$ cat src/rtl/echo_meter_pkg.sv
// Shared definitions for the ultrasonic echo meter: FSM encoding and time-base helpers.
package echo_meter_pkg;

  localparam logic [2:0] ST_IDLE      = 3'd0;
  localparam logic [2:0] ST_TRIG      = 3'd1;
  localparam logic [2:0] ST_WAIT_RISE = 3'd2;
  localparam logic [2:0] ST_MEASURE   = 3'd3;
  localparam logic [2:0] ST_FINISH    = 3'd4;

  localparam int DEF_FREQ_IN    = 50_000_000;
  localparam int DEF_TICK_FREQ  = 1_000_000;
  localparam int DEF_TRIG_US    = 10;
  localparam int DEF_TIMEOUT_US = 30_000;

  localparam int DIV      = DEF_FREQ_IN / DEF_TICK_FREQ;
  localparam int DIV_W    = $clog2(DIV);
  localparam int TRIG_CYC = DEF_TRIG_US * DIV;

  function automatic int calc_div(input int freq_in, input int tick_freq);
    return freq_in / tick_freq;
  endfunction

endpackage

$ cat src/rtl/echo_meter_tick_gen.sv
// Prescaler producing a one-cycle tick enable every FREQ_IN/TICK_FREQ clocks.
module tick_gen
  import echo_meter_pkg::*;
#(
  parameter int FREQ_IN   = DEF_FREQ_IN,
  parameter int TICK_FREQ = DEF_TICK_FREQ
) (
  input  logic CLK_IN,
  input  logic RST_N,
  input  logic CLR,
  output logic TICK
);

  localparam int L_DIV   = calc_div(FREQ_IN, TICK_FREQ);
  localparam int L_DIV_W = $clog2(L_DIV);

  logic [L_DIV_W-1:0] r_cnt;

  // Wrap value flags the tick; CLR restarts the period so the first tick lands L_DIV cycles later
  assign TICK = (r_cnt == L_DIV_W'(L_DIV - 1));

  always_ff @(posedge CLK_IN or negedge RST_N) begin
    if (!RST_N) begin
      r_cnt <= '0;
    end else if (CLR || TICK) begin
      r_cnt <= '0;
    end else begin
      r_cnt <= r_cnt + 1'b1;
    end
  end

endmodule

$ cat src/rtl/echo_meter.sv
// Ultrasonic ranging front end: fires a trigger pulse, then times the echo high-time in ticks.
module echo_meter
  import echo_meter_pkg::*;
#(
  parameter int FREQ_IN    = DEF_FREQ_IN,
  parameter int TICK_FREQ  = DEF_TICK_FREQ,
  parameter int TRIG_US    = DEF_TRIG_US,
  parameter int TIMEOUT_US = DEF_TIMEOUT_US,
  parameter int WIDTH      = 16
) (
  input  logic             CLK_IN,
  input  logic             RST_N,
  input  logic             START,
  input  logic             ECHO,
  output logic             TRIG,
  output logic             BUSY,
  output logic             DONE,
  output logic             TIMEOUT,
  output logic [WIDTH-1:0] WIDTH_US
);

  logic [2:0]       r_state;
  logic [2:0]       w_state_nxt;
  logic [WIDTH-1:0] r_cnt;
  logic [WIDTH-1:0] w_cnt_inc;
  logic [WIDTH-1:0] r_width;
  logic [WIDTH-1:0] w_width_nxt;
  logic             r_echo_s1;
  logic             r_echo_s2;
  logic             r_echo_d;
  logic             r_trig;
  logic             r_done;
  logic             r_timeout;
  logic             w_tmo_nxt;
  logic             w_tick;
  logic             w_state_chg;
  logic             w_rise;
  logic             w_fall;
  logic             w_trig_end;
  logic             w_limit;

  tick_gen #(
    .FREQ_IN   (FREQ_IN),
    .TICK_FREQ (TICK_FREQ)
  ) u_tick_gen (
    .CLK_IN (CLK_IN),
    .RST_N  (RST_N),
    .CLR    (w_state_chg),
    .TICK   (w_tick)
  );

  assign w_rise      = r_echo_s2 & ~r_echo_d;
  assign w_fall      = ~r_echo_s2 & r_echo_d;
  // A tick landing in the decision cycle is counted, giving floor(high-time / tick period)
  assign w_cnt_inc   = r_cnt + WIDTH'(w_tick);
  assign w_trig_end  = w_tick && (r_cnt == WIDTH'(TRIG_US - 1));
  assign w_limit     = w_tick && (r_cnt == WIDTH'(TIMEOUT_US - 1));
  assign w_state_chg = (w_state_nxt != r_state);

  always_comb begin
    w_state_nxt = r_state;
    w_tmo_nxt   = 1'b0;
    w_width_nxt = r_width;
    case (r_state)
      ST_IDLE: begin
        if (START) w_state_nxt = ST_TRIG;
      end
      ST_TRIG: begin
        if (w_trig_end) w_state_nxt = ST_WAIT_RISE;
      end
      ST_WAIT_RISE: begin
        if (w_rise) begin
          w_state_nxt = ST_MEASURE;
        end else if (w_limit) begin
          w_state_nxt = ST_FINISH;
          w_tmo_nxt   = 1'b1;
          w_width_nxt = '0;
        end
      end
      ST_MEASURE: begin
        // Falling edge takes priority over a coincident timeout tick
        if (w_fall) begin
          w_state_nxt = ST_FINISH;
          w_width_nxt = w_cnt_inc;
        end else if (w_limit) begin
          w_state_nxt = ST_FINISH;
          w_tmo_nxt   = 1'b1;
          w_width_nxt = WIDTH'(TIMEOUT_US);
        end
      end
      ST_FINISH: begin
        w_state_nxt = ST_IDLE;
      end
      default: begin
        w_state_nxt = ST_IDLE;
      end
    endcase
  end

  always_ff @(posedge CLK_IN or negedge RST_N) begin
    if (!RST_N) begin
      r_state   <= ST_IDLE;
      r_cnt     <= '0;
      r_width   <= '0;
      r_echo_s1 <= 1'b0;
      r_echo_s2 <= 1'b0;
      r_echo_d  <= 1'b0;
      r_trig    <= 1'b0;
      r_done    <= 1'b0;
      r_timeout <= 1'b0;
    end else begin
      r_echo_s1 <= ECHO;
      r_echo_s2 <= r_echo_s1;
      r_echo_d  <= r_echo_s2;
      r_state   <= w_state_nxt;
      r_cnt     <= w_state_chg ? '0 : w_cnt_inc;
      r_width   <= w_width_nxt;
      r_trig    <= (w_state_nxt == ST_TRIG);
      r_done    <= (w_state_nxt == ST_FINISH);
      r_timeout <= w_tmo_nxt;
    end
  end

  assign TRIG     = r_trig;
  assign BUSY     = (r_state != ST_IDLE);
  assign DONE     = r_done;
  assign TIMEOUT  = r_timeout;
  assign WIDTH_US = r_width;

endmodule
$ cat config.mk
export PLATFORM = ihp-sg13g2
export DESIGN_NAME = echo_meter
export DESIGN_NICKNAME = d
export VERILOG_FILES = /design/src/rtl/echo_meter_pkg.sv /design/src/rtl/echo_meter_tick_gen.sv /design/src/rtl/echo_meter.sv
export SDC_FILE = /design/constraint.sdc
export NUM_CORES = 1
export LEC_CHECK = 0
export BUFFER_PORTS_ARGS = -buffer_cell sg13g2_buf_2
export CAP_MARGIN = 40
export CORE_ASPECT_RATIO = 1.25
export CORE_MARGIN = 24
export CORE_UTILIZATION = 58
export CTS_BUF_LIST = sg13g2_buf_8 sg13g2_buf_16
export DETAILED_ROUTE_END_ITERATION = 10
export PLACE_DENSITY = 0.81
export SLEW_MARGIN = 30
export SYNTH_ARGS = -nofsm -noshare
export SYNTH_HDL_FRONTEND = slang
export SYNTH_SLANG_ARGS = --single-unit
$ cat constraint.sdc
create_clock -name CLK_IN -period 1.52 [get_ports CLK_IN]
set_clock_uncertainty 0.1 [all_clocks]
set_input_delay 0.456 -clock CLK_IN [delete_from_list [all_inputs] [get_ports CLK_IN]]
set_output_delay 0.456 -clock CLK_IN [all_outputs]
set_load 0.01 [all_outputs]
==> summary.md, run 1 <==
| Metric | Value |
|---|---|
| Status | complete, no violations |
| Logic pwr share | 0.012 |
| Wire length per cell | 24.3 um |
| Ports | 24 |
| Req. time, crit path | 1.48 ns |
| Global route total overflow | 0 |
| Max-fanout violation count | 0 |
| Share of layout cells above drive strength 1 | 0.237 |
| Tmin final | ~1.4 ns |
| Worst IR Drop VDD | 4.58 mV |
| CTS max path bufs | 2 |
| Commonest cells post-synth | 46 x dfrbpq_1, 24 x o21ai_1, 21 x nor2_2 |
| Dpl cell area | between 0.004 and 0.005 mm^2 |
| CP endpoint kind | flop |
| CTS tree | done |
| I/O Buffers | 23 |
| Sequential element share of the synthesized area | 0.563 |
| Die area | 0.0172 mm^2 |
| Fmax | 0.707 GHz |
| Cell area after layout | 0.00460 mm^2 |
| Worst R2R Setup Slack | 0.11 ns |
| Vias in the first global route | 1,687 |
| Starting density of the core | 0.623 |
| DRC Markers | 0 |
| Count of cell types in the netlist | 27 |
| WS Path Type | flop to flop |
| Setup TNS | 0 ns |
| Clock Power Share | 0.306 |
| Top FF cell, synth | dfrbpq_1 |
| Layout area overhead | 15.1% |
| Gate count of the mapped netlist | 215 |
| Num CTS Buffers | 9 |
| Via count | 1,705 |
| Reg power frac | 0.682 |
| Yosys reg bits | 46 |
| DRT Wirelength | 6.66 mm |
| Post-CTS Hold Fix Bufs | 0 |
| Metal3 wire len | 2.68 mm |
| Sw Pwr | ~0.31 mW |
| Global-route wire length before repair | 10.7 mm |
| Worst-Skew Late Latency | 0.17 ns |
| Pre-antenna DRT Iters | 4 |
| Leading area contributor after synthesis | dfrbpq_1 |
| Largest net degree at the start of global routing | 9 |
| Top layer in use | Metal4 |
| Final hold violations | 0 |
| Overall Power | 2.38 mW |
| Power Density | 518 mW/mm^2 |
| Placer congestion estimate | around 0.47 |
| Clk sinks | 46 |
| # nets final | 278 |
| Rel. slew slack | 0.916 |
| Total GRT Usage | 0.0566 |
| Fin Hold WS | 0.0947 ns |
| Switching Fraction | 0.131 |
| Synth top area cells | dfrbpq_1 56%, nor2_2 5.7%, o21ai_1 5.4%, xor2_1 4.4%, nand2_1 3.3% |
| Max FO, Critical Path | 8 |
| Chip Height | 141 um |
| Leakage | 141 nW |
| Routed Antenna Nets | 0 |
| Max-Cap Viols | 0 |
| Share of the synthesized area in the top cell type | 0.563 |
| Slew Limit Fails | 0 |
| Mapped Avg Cell Area | approximately 19 um^2 |
| Initial antenna violation count | 0 |
| Clk root buf | buf_8 |
| Crit path DAT | 1.37 ns |
| Max H-tree Level | 3 |
| P_int | 2.07 mW |
| Detailed-route vias per instance | between 6 and 7 |
| Tcrit/Tclk final | 0.931 |
| Metal2 WL | 3.78 mm |
| Hold Path Class | flop to flop |
| Fillers | 299 |
| Die width | approximately 120 um |
| YS warnings | 1 |
| Initial drt markers | ~130 |
| Metal4 WL | ~200 um |
| Synthesized area | 0.00400 mm^2 |
| Slew @ Worst Pin | between 0.2 and 0.25 ns |
| Synth Net Count | 219 |
| Setup Viol. Count Final | 0 |
| Startpoint Class | flop |
| Most numerous cell in the Yosys netlist | dfrbpq_1 |
| Core footprint | 0.00643 mm^2 |
| Hpwl dp | slightly above 5 mm |
| Clk slew on worst S/H paths | 0.03 ns |
| Num rows | 23 |
| N_taps | 0 |
| ANT cells | 0 |
==> power groups by stage <==
stage / registers (mW) / logic (mW) / clock network (mW)
global route: 1.62 / 0.0317 / 0.783
CTS: 1.62 / 0.0294 / 0.740
finish: 1.62 / 0.0289 / 0.730
detailed placement: 1.64 / 0.0292 / 0
floorplan: 1.64 / 0.00524 / 0
global placement: 1.64 / 0.0287 / 0
==> metal layers <==
layer | up-vias | track usage
Metal5 | - | 0
Metal1 | 890 | -
Metal2 | 765 | 0.155
Metal3 | 50 | 0.0795
Metal4 | 0 | 0
==> flip-flops by register name (all words and copies together) (netlist names) <==
name	count
TRIG	1
r_state	2
u_tick_gen.r_cnt	6
r_echo_s1	1
DONE	1
TIMEOUT	1
r_echo_d	1
WIDTH_US	16
r_cnt	16
r_echo_s2	1
==> final cells by class <==
cell class / instances / area (um^2) / area share
inverters: 9 / 49.0 / 0.0106
clock inverters: 2 / 10.9 / 0.00236
repair buffers: 56 / 472 / 0.102
multi-input cells: 152 / 1610 / 0.349
flip-flops and latches: 46 / 2250 / 0.490
clock buffers: 9 / 212 / 0.0461
==> cells in the final DEF, fill, tap and decap left out, types with 9 or more instances in the layout <==
cell type   n
o21ai_1    24
nor2_2     21
dfrbpq_1   46
nand2_1    18
buf_2      28
buf_8       9
inv_1      11
buf_1      26
nand4_1    10
xor2_1     12
==> final timing paths <==
kind / startpoint / cells after the start / endpoint
setup / recovery: u_tick_gen.r_cnt[4]$_DFF_PN0_ / 7 / WIDTH_US[12]$_DFFE_PN0P_
hold / removal: r_echo_s1$_DFF_PN0_ / 0 / r_echo_s2$_DFF_PN0_
setup reg to reg: u_tick_gen.r_cnt[4]$_DFF_PN0_ / 7 / WIDTH_US[12]$_DFFE_PN0P_
hold reg to reg: r_echo_s1$_DFF_PN0_ / 0 / r_echo_s2$_DFF_PN0_
max in group asynchronous: RST_N / 3 / r_echo_d$_DFF_PN0_
min in group asynchronous: RST_N / 1 / u_tick_gen.r_cnt[4]$_DFF_PN0_
==> worst max-delay path, cell delays in order, from the launching register on <==
cell      delay (ns)
dfrbpq_1        0.20
and2_1          0.14
nand4_1         0.12
buf_1           0.14
nor4_2          0.16
o21ai_1         0.13
buf_1           0.16
a21o_1          0.14
==> cells by family (layout without fill, tap and decap cells) <==
logic type,after synthesis,count (layout),share of synthesized area
buffers and inverters,17,76,0.0381
DFF,46,46,0.563
AOI/OAI and AO/OA,37,37,0.0916
and+or+nand+nor,95,95,0.234
xor gates and xnor gates,20,20,0.0726
==> repair_timing <==
| item | CTS | global route |
|---|---|---|
| setup buffers | 0 | 2 |
| setup endpoints to repair | 0 | 30 |
| resized for setup | 0 | 2 |
==> through the flow <==
| step | std cells | worst slack [ns] | utilization |
|---|---|---|---|
| detailed placement | 261 | 0.0736 | 0.677 |
| floorplan | 215 | 0.149 | - |
| global route | 274 | -0.0137 | 0.716 |
| CTS | 272 | 0.0556 | 0.712 |
| global placement | 261 | 0.0875 | 0.677 |
| finish | 274 | 0.105 | 0.716 |
No activity file was read; power rests on OpenSTA's default activity.
==> inputs of run 2 (changes only) <==
CORE_UTILIZATION = 43   (was 58)
HOLD_SLACK_MARGIN = 0.15   (was unset)
PLACE_DENSITY = unset   (was 0.81)
==> summary.md, run 2 (synthesis gave the netlist of run 1 again) <==
| Metric | Value |
|---|---|
| Max H-tree Level | 3 (unchanged) |
| CP endpoint kind | flop (unchanged) |
| N_taps | 0 (unchanged) |
| Global route total overflow | 0 (unchanged) |
| Placer congestion estimate | 0.493 (was 0.473) |
| Routed Antenna Nets | 0 (unchanged) |
| Tmin final | 1.43 ns (was 1.41 ns) |
| Tcrit/Tclk final | 0.941 (was 0.931) |
| Cell area after layout | 0.00468 mm^2 (was 0.00460 mm^2) |
| WS Path Type | flop to flop (unchanged) |
| Max-fanout violation count | 0 (unchanged) |
| Startpoint Class | flop (unchanged) |
| Slew @ Worst Pin | 0.250 ns (was 0.211 ns) |
| Metal3 wire len | 2.66 mm (was 2.68 mm) |
| Clk slew on worst S/H paths | 0.03 ns (about the same) |
| Starting density of the core | 0.456 (was 0.623) |
| # nets final | 280 (was 278) |
| FF+latch area | 0.00225 mm^2 (unchanged) |
| Share of layout cells above drive strength 1 | 0.250 (was 0.237) |
| Fmax | 0.699 GHz (was 0.707 GHz) |
| I/O Buffers | 23 (unchanged) |
| Most frequent cells in the layout | 46 x dfrbpq_1, 30 x buf_2, 24 x o21ai_1 (was 46 x dfrbpq_1, 28 x buf_2, 26 x buf_1) |
| Core footprint | 0.00877 mm^2 (was 0.00643 mm^2) |
| Initial antenna violation count | 0 (unchanged) |
| Total GRT Usage | 0.0491 (was 0.0566) |
| Max-Cap Viols | 0 (unchanged) |
| ANT cells | 0 (unchanged) |
| DRC Markers | 0 (unchanged) |
| Setup Viol. Count Final | 0 (unchanged) |
| Fillers | 506 (was 299) |
| CTS max path bufs | 2 (unchanged) |
| Detailed-route vias per instance | 6.05 (was 6.22) |
| Metal4 WL | 104 um (was 195 um) |
| Post-layout instance count excluding filler cells | 276 (was 274) |
| Hold Path Class | flop to flop (unchanged) |
| Rel. slew slack | 0.900 (was 0.916) |
| Die area | 0.0209 mm^2 (was 0.0172 mm^2) |
| Placed insts | 261 (unchanged) |
| Num CTS Buffers | 9 (unchanged) |
| Status | complete, no violations (unchanged) |
| Slew Limit Fails | 0 (unchanged) |
| Power Density | 509 mW/mm^2 (was 518 mW/mm^2) |
| Hpwl dp | 5.47 mm (was 5.19 mm) |
| Leakage | 278 nW (was 141 nW) |
| CTS tree | done (unchanged) |
| Worst IR Drop VDD | 3.68 mV (was 4.58 mV) |
| Max FO, Critical Path | 8 (unchanged) |
| Final hold violations | 0 (unchanged) |
| Metal2 WL | 4.26 mm (was 3.78 mm) |
| Largest net degree at the start of global routing | 9 (unchanged) |
| Vias in the first global route | 1,754 (was 1,687) |
| Chip Height | 156 um (was 141 um) |
| Min-Delay Path Depth | 0 (unchanged) |
| Worst r2r src | r_cnt[4]$_DFF_PN0_ (was u_tick_gen.r_cnt[4]$_DFF_PN0_) |
| Req. time, crit path | 1.47 ns (was 1.48 ns) |
| Clk sinks | 46 (unchanged) |
| Die width | 134 um (was 122 um) |
| Wire length per cell | 25.4 um (was 24.3 um) |
| Num rows | 27 (was 23) |
| Worst reg2reg path depth | 8 (was 7) |
| Layout area overhead | 17.0% (was 15.1%) |
| Hold wc startpoint | r_echo_s2$_DFF_PN0_ (was r_echo_s1$_DFF_PN0_) |
| Clk root buf | buf_8 (unchanged) |
| Pre-antenna DRT Iters | 4 (unchanged) |
| Worst setup path start | r_cnt[4]$_DFF_PN0_ (was u_tick_gen.r_cnt[4]$_DFF_PN0_) |
| DRT Wirelength | 7.02 mm (was 6.66 mm) |
| Multi-input logic area | 0.00161 mm^2 (unchanged) |
| Overall Power | 2.38 mW (about the same) |
| Via count | 1,669 (was 1,705) |
| Ports | 24 (unchanged) |
| Dpl cell area | 0.00438 mm^2 (was 0.00435 mm^2) |
| Initial drt markers | 104 (was 129) |
| Worst-Skew Late Latency | 0.17 ns (about the same) |
| Commonest non-fill, non-tap cell in the layout | dfrbpq_1 (unchanged) |
| Global-route wire length before repair | 11.3 mm (was 10.7 mm) |
| Crit path DAT | 1.38 ns (was 1.37 ns) |
run 2: cell types whose count changed in the layout (fill, tap and decap cells not counted):
cell / change
buf_8: +4
buf_1: -3
buf_4: -2
dlygate4sd3_1: +1
buf_2: +2
run 2: path summary, 6_finish.rpt:
kind,to,slack (ns)
setup / recovery,u_tick_gen.r_cnt[1]$_DFF_PN0_,0.09
setup reg to reg,u_tick_gen.r_cnt[1]$_DFF_PN0_,0.09
hold reg to reg,r_echo_d$_DFF_PN0_,0.17
max in group asynchronous,WIDTH_US[7]$_DFFE_PN0P_,0.51
min in group asynchronous,WIDTH_US[9]$_DFFE_PN0P_,0.43
hold / removal,r_echo_d$_DFF_PN0_,0.17
run 2: report_power, final:
group          switching, mW  internal [mW]
combinational         0.0204         0.0116
clock                  0.288          0.439
sequential           0.00218           1.62
total                  0.311           2.07
run 2: worst max-delay path, stage by stage (launching register included):
cell	delay, ns
dfrbpq_1	0.20
nor4_2	0.16
nand4_1	0.16
buf_2	0.13
nor4_2	0.11
o21ai_1	0.17
nand2_2	0.13
buf_8	0.12
nor3_1	0.04
run 2: final cells by class:
class                           instances  share of cell area
Clock buffer                            9              0.0453
Clock inverter                          2             0.00233
Inverter                                9              0.0105
Multi-Input combinational cell        152               0.343
Sequential cell                        46               0.481
Timing Repair Buffer                   58               0.117
run 2: per-layer routing:
metal / vias up / part of all wire / track usage
Metal1: 895 / - / -
Metal5: - / 0 / 0
Metal2: 754 / 0.61 / 0.136
Metal3: 20 / 0.38 / 0.0677
Metal4: 0 / 0.015 / 0.000886
run 2: timing repair:
action                                 4_1_cts  5_1_grt
endpoints found under the hold margin        1        0
pin swaps                                    1        7
setup buffers                                1        2
hold buffers                                 1        0
resized for setup                            1        6
setup endpoints to repair                   19       40
run 2: metrics by stage:
step	setup TNS [ns]	util	setup WS [ns]	hold slack, ns
after global placement	-0.320	0.500	-0.0281	0.0850
after global routing	-0.0220	0.534	-0.0101	0.183
final	0	0.534	0.0904	0.172
after detailed placement	-0.398	0.500	-0.0342	0.0918
after CTS	0	0.530	0.00682	0.171
after floorplan	0	-	0.149	0.0836
